File: src/rtl/instruction_fetch_unit_if.sv
// Instruction memory port bundle.
// The fetch unit is the master and the memory is the slave.
interface instruction_fetch_unit_if;
  logic        imem_read;
  logic [31:0] imem_address;
  logic [31:0] imem_readdata;
  logic        imem_busywait;

  modport master (
    output imem_read,
    output imem_address,
    input  imem_readdata,
    input  imem_busywait
  );

  modport slave (
    input  imem_read,
    input  imem_address,
    output imem_readdata,
    output imem_busywait
  );
endinterface

File: src/rtl/instruction_fetch_unit.sv
// RV32IM fetch stage: PC, busywait memory reads, stall hold buffer,
// and branch redirect with drain of an in-flight read.
module instruction_fetch_unit #(
  parameter logic [31:0] RESET_PC  = 32'h0000_0000,
  parameter logic [31:0] NOP_INSTR = 32'h0000_0013
) (
  input  logic                           clk,
  input  logic                           reset,
  input  logic                           stall,
  input  logic                           branch_taken,
  input  logic [31:0]                    branch_target,
  instruction_fetch_unit_if.master       imem,
  output logic [31:0]                    pc,
  output logic [31:0]                    pc_plus_4,
  output logic [31:0]                    instruction,
  output logic                           fetch_valid
);

  typedef enum logic [1:0] {
    IDLE,
    FETCH,
    HOLD,
    DRAIN
  } state_t;

  state_t      state, state_n;
  logic [31:0] pc_reg, pc_reg_n;
  logic [31:0] redirect_target, redirect_target_n;
  logic [31:0] buf_instr, buf_instr_n;
  logic [31:0] buf_pc, buf_pc_n;
  logic [31:0] pc_n, pc_plus_4_n, instruction_n;
  logic        fetch_valid_n;
  logic        complete;
  logic [31:0] target;

  assign target            = branch_target & ~32'h3;
  assign imem.imem_read    = (state == FETCH) || (state == DRAIN);
  assign imem.imem_address = pc_reg;
  assign complete          = imem.imem_read && !imem.imem_busywait;

  always_comb begin
    state_n           = state;
    pc_reg_n          = pc_reg;
    redirect_target_n = redirect_target;
    buf_instr_n       = buf_instr;
    buf_pc_n          = buf_pc;
    pc_n              = pc;
    pc_plus_4_n       = pc_plus_4;
    instruction_n     = instruction;
    fetch_valid_n     = fetch_valid;

    // Any output load without a fresh instruction is a bubble.
    if (!stall || branch_taken) begin
      instruction_n = NOP_INSTR;
      fetch_valid_n = 1'b0;
    end

    unique case (state)
      IDLE: begin
        state_n = FETCH;
        if (branch_taken) pc_reg_n = target;
      end
      FETCH: begin
        if (branch_taken) begin
          if (complete) begin
            pc_reg_n = target;
          end else begin
            redirect_target_n = target;
            state_n           = DRAIN;
          end
        end else if (complete) begin
          pc_reg_n = pc_reg + 32'd4;
          if (!stall) begin
            pc_n          = pc_reg;
            pc_plus_4_n   = pc_reg + 32'd4;
            instruction_n = imem.imem_readdata;
            fetch_valid_n = 1'b1;
          end else begin
            buf_instr_n = imem.imem_readdata;
            buf_pc_n    = pc_reg;
            state_n     = HOLD;
          end
        end
      end
      HOLD: begin
        if (branch_taken) begin
          pc_reg_n = target;
          state_n  = FETCH;
        end else if (!stall) begin
          pc_n          = buf_pc;
          pc_plus_4_n   = buf_pc + 32'd4;
          instruction_n = buf_instr;
          fetch_valid_n = 1'b1;
          state_n       = FETCH;
        end
      end
      DRAIN: begin
        if (complete) begin
          pc_reg_n = branch_taken ? target : redirect_target;
          state_n  = FETCH;
        end else if (branch_taken) begin
          redirect_target_n = target;
        end
      end
    endcase
  end

  always_ff @(posedge clk) begin
    if (reset) begin
      state           <= IDLE;
      pc_reg          <= RESET_PC;
      redirect_target <= 32'h0;
      buf_instr       <= NOP_INSTR;
      buf_pc          <= 32'h0;
      pc              <= 32'h0;
      pc_plus_4       <= 32'h0;
      instruction     <= NOP_INSTR;
      fetch_valid     <= 1'b0;
    end else begin
      state           <= state_n;
      pc_reg          <= pc_reg_n;
      redirect_target <= redirect_target_n;
      buf_instr       <= buf_instr_n;
      buf_pc          <= buf_pc_n;
      pc              <= pc_n;
      pc_plus_4       <= pc_plus_4_n;
      instruction     <= instruction_n;
      fetch_valid     <= fetch_valid_n;
    end
  end

endmodule

File: src/flat_wrapper.sv
// flat-port wrapper written by rule: the top's interface ports become plain ports
module instruction_fetch_unit_flat 
#(
  parameter logic [31:0] RESET_PC  = 32'h0000_0000,
  parameter logic [31:0] NOP_INSTR = 32'h0000_0013
)
  (clk, reset, stall, branch_taken, branch_target, pc, pc_plus_4, instruction, fetch_valid, imem_imem_read, imem_imem_address, imem_imem_readdata, imem_imem_busywait);
  instruction_fetch_unit_if imem_i ();
  input  logic clk;
  input  logic reset;
  input  logic stall;
  input  logic branch_taken;
  input  logic [31:0] branch_target;
  output logic [31:0] pc;
  output logic [31:0] pc_plus_4;
  output logic [31:0] instruction;
  output logic fetch_valid;
  output wire logic [$bits(imem_i.imem_read)-1:0] imem_imem_read;
  output wire logic [$bits(imem_i.imem_address)-1:0] imem_imem_address;
  input wire logic [$bits(imem_i.imem_readdata)-1:0] imem_imem_readdata;
  input wire logic [$bits(imem_i.imem_busywait)-1:0] imem_imem_busywait;
  assign imem_imem_read = imem_i.imem_read;
  assign imem_imem_address = imem_i.imem_address;
  assign imem_i.imem_readdata = imem_imem_readdata;
  assign imem_i.imem_busywait = imem_imem_busywait;
  instruction_fetch_unit #(.RESET_PC(RESET_PC), .NOP_INSTR(NOP_INSTR)) u_core (.clk(clk), .reset(reset), .stall(stall), .branch_taken(branch_taken), .branch_target(branch_target), .imem(imem_i), .pc(pc), .pc_plus_4(pc_plus_4), .instruction(instruction), .fetch_valid(fetch_valid));
endmodule
File: config.mk
export PLATFORM = asap7
export DESIGN_NAME = instruction_fetch_unit_flat
export DESIGN_NICKNAME = d
export VERILOG_FILES = /design/src/rtl/instruction_fetch_unit_if.sv /design/src/rtl/instruction_fetch_unit.sv /design/src/flat_wrapper.sv
export SDC_FILE = /design/constraint.sdc
export NUM_CORES = 1
export LEC_CHECK = 0
export BUFFER_PORTS_ARGS = -buffer_cell BUFx2_ASAP7_75t_R
export CORE_ASPECT_RATIO = 0.7
export CORE_MARGIN = 1
export CORE_UTILIZATION = 52
export CORNER = TC
export CTS_CLUSTER_SIZE = 20
export DETAILED_ROUTE_END_ITERATION = 8
export HOLD_SLACK_MARGIN = 3.0
export PLACE_DENSITY = 0.88
export SYNTH_ARGS = -nofsm -noshare
export SYNTH_HDL_FRONTEND = slang
export SYNTH_SLANG_ARGS = --single-unit
File: constraint.sdc
# times in ps, capacitances in fF
create_clock -name clk -period 377 [get_ports clk]
set_clock_uncertainty 10 [all_clocks]
set_input_delay 56.55 -clock clk [delete_from_list [all_inputs] [get_ports clk]]
set_output_delay 56.55 -clock clk [all_outputs]
set_load 5 [all_outputs]
==> flow_summary.yaml, run 1 <==
finish:
  area.growth.synth_to_final_pct: 14.3
  fillerInstances: 1486
  antenna_cells: 0
  drive_gt1_share_pct: 42.2
  nNetsFinal: 1620
  most-common-layout-cells: "BUFx2 (259), DFFHQNx1 (224), INVx1 (197)"
  layout_commonest_cell: "BUFx2"
  fin_cells: 1664
clock_network:
  post_cts.repair.setup_buffers: 0
  clkSinkCount: 225
  clk_pin_slew_ps: 15
  root_buffer: "BUFx8"
  cts_buffer_depth: 3
  cts_max_level: 1
  cts_tree: "built"
  cts_inserted_buffers: 15
  clk_latency_ps: 83
setup_path:
  cp-end-kind: "register"
  crit_buf_inv: 1
  crit_path_start_kind: "register"
  crit_slowest_cell: "DFFHQNx2"
  cp.required_ps: 424
  crit_type: "register to register"
  startpoint: "u_core.state[0]$_SDFFE_PP0P_"
  path_cells: "OR3x1 > AO21x2 > BUFx3 > AOI211x1"
  worst_ep_arrival_time_ps: 407
  crit_family: "compound AO/OA/AOI/OAI gates"
  critPathMaxStageDelay_ps: 82
  path_max_fanout: 28
  timing.rr.start: "u_core.state[0]$_SDFFE_PP0P_"
place:
  place_congestion: 0.618
  dp_hpwl_mm: 2.98
  io_buffers: 196
  dp.cells: 1583
global_routing:
  grt_pass1_vias: 12000
  grt_usage_pct: 12.0
  grt_max_degree: 94
  overflow: 0
  grt_pass1_wl_mm: 6.44
timing:
  fin_crit_ps: 360
  max_freq_mhz: 2780
  period_share_pct: 95.5
  worst_pin_slew_ps: 239
  fin_setup_tns_ps: 0
  rsz0062_at_grt: "no"
  final-hold-violation-count: 0
  maxSlewHeadroom_pct: 25.3
  slew_violations: 0
  setup_violations: 0
synthesis:
  synth-seq-area-share_pct: 38.5
  synth_fp_nets: 1402
  syn_area_um2: 170
  postSynthAreaPerCell_um2: 0.128
  ys_async_sr_fraction_pct: 0
  ys_top_cells_by_area: "DFFHQNx1 (38%), OA211x2 (11%), NAND2x1 (6.6%), BUFx2 (5.2%), INVx1 (5.1%)"
  synthAdderAreaFrac_pct: 0
  synth_top_area_cell: "DFFHQNx1"
  yosys_warnings: 1
  ys.flop_type: "DFFHQNx1"
  yosysUniqueCellTypes: 31
  synth_top_cell_area_share_pct: 38.5
  synth_compound_gate_area_share_pct: 32.6
  syn_inst: 1333
  synth_comb_area_leader: "compound AO/OA/AOI/OAI gates"
  synth-simple-area-share_pct: 16.1
  synth_seq_cells: 225
  synth_xor_area_share_pct: 2.35
pwr:
  ir_worst_vdd_mv: 5.91
  power_density_mw_per_mm2: 8200
  leakage_nw: 180
routing:
  drt.antenna.violating_nets: 0
  wl_m2_mm: 1.47
  routed_wl_mm: 4.18
  wl_m3_mm: 1.86
  drt-initial-drc-count: 430
  wl_per_cell_um: 2.51
  route.m4.wl_um: 724
  drc: 0
  num_vias: 13700
  vias_per_cell: 8.26
  firstDrtPassIters: 4
floorplan:
  fp-row-count: 55
  die_y_um: 17.1
  start_util_pct: 53.1
  die-area_um2: 405
  ioPinCount: 199
  dieWidth_um: 23.6
  core_um2: 321
min_path:
  min_from: "reset"
  min_path_type: "primary input to register"
flow_run:
  cap_violations: 0
outcome:
  status: "completed"
==> synthesized netlist by cell type (all sizes together) (7+ instances only) <==
cell type,count
DFFHQN,225
INV,198
OA211,157
NAND2,128
BUF,123
AO21,86
OR3,51
OA21,47
AOI211,42
NOR2,41
OA222,32
OAI21,31
OR4,29
AO32,25
OR2,24
AND3,18
XNOR2,18
AND2,11
AOI221,8
AO221,7
AOI21,7
XOR2,7
==> worst reg2reg max path, delay by kind of cell (launching register included) <==
kind	cells	stage delay, ps
AO/OA/AOI/OAI	2	110
flip-flops	1	82
buffers and inverters	1	75
AND/OR/NAND/NOR	1	59
==> final cells by class <==
| class | instances | area (µm²) | area share, % |
|---|---|---|---|
| clock inverters | 1 | 0.321 | 0.165 |
| repair buffers | 324 | 25.1 | 12.9 |
| inverters | 198 | 8.69 | 4.46 |
| clock buffers | 19 | 4.80 | 2.46 |
| flip-flops and latches | 225 | 65.6 | 33.7 |
| multi-input cells | 787 | 87.1 | 44.7 |
| well taps | 110 | 3.21 | 1.65 |
==> path summary, 6_finish.rpt <==
| kind | slack [ps] | depth (start not counted) | to |
|---|---|---|---|
| worst max-delay path | 17 | 4 | u_core.pc_plus_4[11]$_SDFFE_PP0P_ |
| worst min-delay path | 12 | 4 | u_core.instruction[13]$_SDFF_PP0_ |
| worst max register to register | 17 | 4 | u_core.pc_plus_4[11]$_SDFFE_PP0P_ |
| worst min register to register | 49 | 1 | u_core.pc[21]$_SDFFE_PP0P_ |
==> stage by stage <==
stage,setup WS [ps],utilization (%),area (µm²),hold slack (ps),power (mW)
5_1_grt,11.6,60.8,195,10.8,1.63
4_1_cts,14.4,60.8,195,11.1,1.60
6_report,17.0,60.8,195,11.9,1.60
2_1_floorplan,6.04,-,170,46.4,1.02
3_3_place_gp,28.0,57.8,185,48.1,1.09
3_5_place_dp,25.6,57.8,185,48.0,1.09
==> metal layers <==
| metal | vias to the layer above | GRT usage [%] | part of all wire, % |
|---|---|---|---|
| M6 | 0 | 0 | 0 |
| M3 | 1285 | 21.9 | 44 |
| M1 | 5104 | - | - |
| M4 | 178 | 4.42 | 17 |
| M5 | 0 | 2.24 | 3.2 |
| M2 | 7175 | 30.4 | 35 |
| M7 | - | 0 | 0 |
==> power breakdown <==
group          switching [mW]  leakage (nW)  internal (mW)  total [mW]
clock network           0.246          7.58          0.267       0.514
logic                   0.171           122          0.133       0.304
registers              0.0266          49.9          0.753       0.780
total                   0.444           180           1.15        1.60
==> cells by family after synthesis <==
logic type	after synthesis
compound gates	455
buf+inv	321
simple gates	307
flops	225
xor+xnor	25
==> timing repair <==
action / in CTS / in global routing
setup endpoints to repair: 0 / 1
resized for setup: 0 / 1
hold buffers: 61 / 0
hold endpoints to repair: 78 / 0
Note: power is estimated with default switching activity, not from simulation.
==> run 2, diff against run 1 <==
--- a/config.mk
+++ b/config.mk
@@ -6,9 +6,11 @@
 export NUM_CORES = 1
 export LEC_CHECK = 0
 export BUFFER_PORTS_ARGS = -buffer_cell BUFx2_ASAP7_75t_R
+export CELL_PAD_IN_SITES_DETAIL_PLACEMENT = 0
+export CELL_PAD_IN_SITES_GLOBAL_PLACEMENT = 1
 export CORE_ASPECT_RATIO = 0.7
 export CORE_MARGIN = 1
-export CORE_UTILIZATION = 52
+export CORE_UTILIZATION = 41
 export CORNER = TC
 export CTS_CLUSTER_SIZE = 20
 export DETAILED_ROUTE_END_ITERATION = 8
==> flow_summary.yaml, run 2 (synthesized netlist as in run 1, its figures left out) <==
pwr:
  leakage_nw: 180
  p_sw_share_pct: 27.7
  p_int_mw: 1.17
  switching_power_uw: 448
  ir_worst_vdd_mv: 3.15
  clock_power_share_pct: 33.0
  p_seq_share_pct: 48.2
  combPwrFrac_pct: 18.9
  power_density_mw_per_mm2: 8300
place:
  dp_hpwl_mm: 3.06
  pre_cts_slack_ps: 14.0
  io_buffers: 196
  place_congestion: 0.589
timing:
  final.setup.worst_slack_ps: 1.43
  max_freq_mhz: 2660
  rsz0062_at_grt: "no"
  setup_violations: 0
  worst_pin_slew_ps: 215
  slew_violations: 0
  fin_setup_tns_ps: 0
  period_share_pct: 99.6
  final-hold-violation-count: 0
  fin_crit_ps: 376
  maxSlewHeadroom_pct: 33.0
floorplan:
  fp-row-count: 62
  ioPinCount: 199
  die_y_um: 19.1
  dieWidth_um: 26.4
  start_util_pct: 41.9
  core_um2: 407
  die-area_um2: 503
global_routing:
  grt_usage_pct: 10.2
  grt_max_degree: 97
  grt_pass1_vias: 12100
  grt_pass1_wl_mm: 6.65
  m3_usage_pct: 17.9
  grt_util_m4_pct: 4.05
  top_usage_layer: "M2"
  grt_use_m2_pct: 26.3
  overflow: 0
finish:
  most-common-layout-cells: "BUFx2 (257), DFFHQNx1 (224), INVx1 (197)"
  area.growth.synth_to_final_pct: 14.5
  antenna_cells: 0
  nNetsFinal: 1615
  layout_commonest_cell: "BUFx2"
  drive_gt1_share_pct: 42.1
routing:
  firstDrtPassIters: 4
  wl_per_cell_um: 2.61
  drc: 0
  drt.antenna.violating_nets: 0
  routed_wl_mm: 4.37
  num_vias: 13700
  vias_per_cell: 8.16
  drt-initial-drc-count: 454
min_path:
  min_path_type: "primary input to register"
clock_network:
  clkSinkCount: 225
  cts_buffer_depth: 3
  clk_pin_slew_ps: 16
  cts_max_level: 1
  cts_inserted_buffers: 15
  clk_latency_ps: 82
  root_buffer: "BUFx8"
  cts_tree: "built"
setup_path:
  path_max_fanout: 96
  cp.required_ps: 433
  worst_ep_arrival_time_ps: 432
  cp-end-kind: "register"
  crit_type: "register to register"
  crit_path_start_kind: "register"
  reg2reg_slack_ps: 1
outcome:
  status: "completed"
flow_run:
  cap_violations: 0
## run 2: cell types whose count changed in the layout (fill, tap and decap cells not counted), sizes merged
cell     delta
BUF         -4
CKINVDC     -1
INV         +1
## run 2: critical path: stages, from the launching register on
cell,delay [ps]
DFFHQNx2,89
OR3x2,59
OR2x2,33
BUFx10,33
NAND2x1,36
OA211x2,33
## run 2: final timing paths
check                                                  start                                to  cells past startpoint
worst max-delay path            u_core.state[0]$_SDFFE_PP0P_    u_core.buf_pc[18]$_SDFFE_PP0P_                      5
worst min-delay path                   imem_imem_readdata[1]  u_core.buf_instr[1]$_SDFFE_PP1P_                      3
worst max register to register  u_core.state[0]$_SDFFE_PP0P_    u_core.buf_pc[18]$_SDFFE_PP0P_                      5
worst min register to register     u_core.pc[3]$_SDFFE_PP0P_         u_core.pc[3]$_SDFFE_PP0P_                      1
## run 2: area by class of cell
type	instances	area (µm²)
fillers	2016	212
multi-input cells	787	87.1
flip-flops and latches	225	65.6
repair buffers	319	24.9
inverters	198	8.69
clock buffers	20	5.13
well taps	124	3.62
clock inverters	1	0.0729
## run 2: what timing repair did
action,CTS,global route
hold endpoints to repair,88,0
resized for setup,0,1
endpoints found under the setup margin,0,23
hold buffers,60,0
setup buffers,0,1
## run 2: power groups by stage
stage / combinational (mW) / clock [mW] / sequential (mW)
2_1_floorplan: 0.220 / 0 / 0.801
3_3_place_gp: 0.289 / 0 / 0.802
3_5_place_dp: 0.291 / 0 / 0.802
4_1_cts: 0.303 / 0.539 / 0.781
5_1_grt: 0.318 / 0.561 / 0.780
6_report: 0.305 / 0.534 / 0.780
## run 2: per-layer routing
| layer | wire length, µm | share of wire (%) |
|---|---|---|
| M3 | 1870 | 43 |
| M6 | 0 | 0 |
| M5 | 135 | 3.1 |
| M4 | 620 | 14 |
| M7 | 0 | 0 |
| M2 | 1750 | 40 |
## run 2: stage by stage
| stage | std cells | util, % | cell area (µm²) | hold WS (ps) | total power [mW] |
|---|---|---|---|---|---|
| 3_5_place_dp | 1592 | 45.6 | 185 | 47.9 | 1.09 |
| 2_1_floorplan | 1333 | - | 170 | 46.4 | 1.02 |
| 5_1_grt | 1674 | 48.0 | 195 | 8.25 | 1.66 |
| 6_report | 1674 | 48.0 | 195 | 11.8 | 1.62 |
| 3_3_place_gp | 1592 | 45.6 | 185 | 48.2 | 1.09 |
| 4_1_cts | 1673 | 47.9 | 195 | 8.81 | 1.62 |
==> run 3, diff against run 2 <==
--- a/config.mk
+++ b/config.mk
@@ -9,7 +9,7 @@
 export CELL_PAD_IN_SITES_DETAIL_PLACEMENT = 0
 export CELL_PAD_IN_SITES_GLOBAL_PLACEMENT = 1
 export CORE_ASPECT_RATIO = 0.7
-export CORE_MARGIN = 1
+export CORE_MARGIN = 1.5
 export CORE_UTILIZATION = 41
 export CORNER = TC
 export CTS_CLUSTER_SIZE = 20
==> flow_summary.yaml, run 3 (synthesized netlist as in run 1, its figures left out) <==
routing:
  num_vias: 13600
  drt.antenna.violating_nets: 0
  firstDrtPassIters: 4
  drc: 0
  drt-initial-drc-count: 397
  routed_wl_mm: 4.50
  wl_per_cell_um: 2.68
  vias_per_cell: 8.11
finish:
  nNetsFinal: 1621
  antenna_cells: 0
  layout_commonest_cell: "BUFx2"
  most-common-layout-cells: "BUFx2 (258), DFFHQNx1 (224), INVx1 (197)"
  drive_gt1_share_pct: 42.3
  area.growth.synth_to_final_pct: 15.3
  fillerInstances: 2030
timing:
  worst_pin_slew_ps: 205
  final-hold-violation-count: 0
  max_freq_mhz: 2750
  fin_crit_ps: 363
  period_share_pct: 96.3
  fin_setup_tns_ps: 0
  hold_slack_ps: 9.29
  setup_violations: 0
  slew_violations: 0
  rsz0062_at_grt: "no"
  maxSlewHeadroom_pct: 35.9
floorplan:
  ioPinCount: 199
  core_um2: 408
  die_y_um: 20.1
  fp-row-count: 62
  start_util_pct: 41.8
  die-area_um2: 549
  dieWidth_um: 27.4
global_routing:
  grt_pass1_wl_mm: 6.75
  grt_usage_pct: 9.43
  grt_pass1_vias: 11900
  overflow: 0
  grt_max_degree: 95
clock_network:
  cts_buffer_depth: 3
  cts_tree: "built"
  clk_pin_slew_ps: 18
  root_buffer: "BUFx8"
  clk_latency_ps: 86
  cts_inserted_buffers: 15
  clkSinkCount: 225
  post_cts.repair.setup_buffers: 0
  cts_max_level: 1
setup_path:
  crit_slowest_cell: "DFFHQNx1"
  worst_ep_arrival_time_ps: 413
  r2r_cells: 7
  path_max_fanout: 19
  cp-end-kind: "register"
  startpoint: "u_core.imem.imem_address[4]$_SDFFE_PP0P_"
  crit_type: "register to register"
  cpMostUsedCell: "OR4x1"
  r2r-end: "u_core.pc_plus_4[19]$_SDFFE_PP0P_"
  cp.required_ps: 427
  critPathMaxStageDelay_ps: 65
  reg2reg_slack_ps: 14
  crit_family: "simple AND/OR/NAND/NOR gates"
  path_cells: "OR5x1 > OR4x1 > BUFx6f > OR4x1 > AO21x1 > OA211x2 > AOI211x1"
  crit_path_start_kind: "register"
  timing.rr.start: "u_core.imem.imem_address[4]$_SDFFE_PP0P_"
  crit_buf_inv: 1
place:
  io_buffers: 196
  place_congestion: 0.582
  dp_hpwl_mm: 3.20
outcome:
  status: "completed"
flow_run:
  cap_violations: 0
min_path:
  min_from: "imem_imem_readdata[0]"
  whs_endpoint: "u_core.instruction[0]$_SDFF_PP1_"
  holdPathStages: 3
  min_path_type: "primary input to register"
pwr:
  leakage_nw: 183
  power_density_mw_per_mm2: 8430
  ir_worst_vdd_mv: 3.56
  power_mw: 1.66
-- run 3: cell types whose count changed in the layout (fill, tap and decap cells not counted), sizes merged --
cell and change:
BUF +7
-- run 3: worst max path at each step --
stage | cells after the start | to | slack, ps
floorplan | 6 | u_core.pc_plus_4[31]$_SDFFE_PP0P_ | 6
global placement | 6 | u_core.pc_plus_4[31]$_SDFFE_PP0P_ | 25
detailed placement | 6 | u_core.pc_plus_4[31]$_SDFFE_PP0P_ | 24
CTS | 7 | u_core.pc_plus_4[19]$_SDFFE_PP0P_ | 18
global route | 7 | u_core.pc_plus_4[19]$_SDFFE_PP0P_ | 8
finish | 7 | u_core.pc_plus_4[19]$_SDFFE_PP0P_ | 14
-- run 3: per-stage QoR --
step / cells / instance area [µm²] / util [%] / setup slack (ps)
floorplan: 1333 / 170 / - / 6.04
global placement: 1599 / 186 / 45.7 / 25.3
detailed placement: 1599 / 186 / 45.7 / 23.8
CTS: 1680 / 196 / 48.2 / 17.7
global route: 1681 / 196 / 48.2 / 8.38
finish: 1681 / 196 / 48.2 / 14.0
-- run 3: cell type report --
class                      instances  area, µm²  share of cell area [%]
timing repair buffer             325       25.7                    13.1
sequential                       225       65.6                    33.4
inverter                         198       8.69                    4.42
multi-input combinational        787       87.1                    44.3
tap                              124       3.62                    1.84
clock inverter                     1      0.146                  0.0742
clock buffer                      21       5.58                    2.84
-- run 3: worst register-to-register path, stage delays in order, from the launching register on --
cell      delay (ps)
DFFHQNx1          65
OR5x1             57
OR4x1             44
BUFx6f            28
OR4x1             54
AO21x1            27
OA211x2           37
AOI211x1          15
-- run 3: routing by layer --
layer	wire length, µm	global-route usage, %	share of wire (%)	vias up
M7	0	0	0	-
M6	0	0	0	0
M5	164	1.94	3.6	0
M4	569	3.34	13	169
M3	1950	16.6	43	1022
M2	1820	24.3	40	7326
M1	-	-	-	5108
-- run 3: what timing repair did --
action	4_1_cts	5_1_grt
gates resized for setup	0	0
endpoints found under the setup margin	0	0
hold buffers	59	1
hold endpoints to repair	88	1
-- run 3: where the power goes --
| group | total, mW | switching (mW) | internal, mW |
|---|---|---|---|
| Combinational | 0.305 | 0.172 | 0.133 |
| Clock | 0.572 | 0.258 | 0.314 |
| Sequential | 0.779 | 0.0266 | 0.753 |
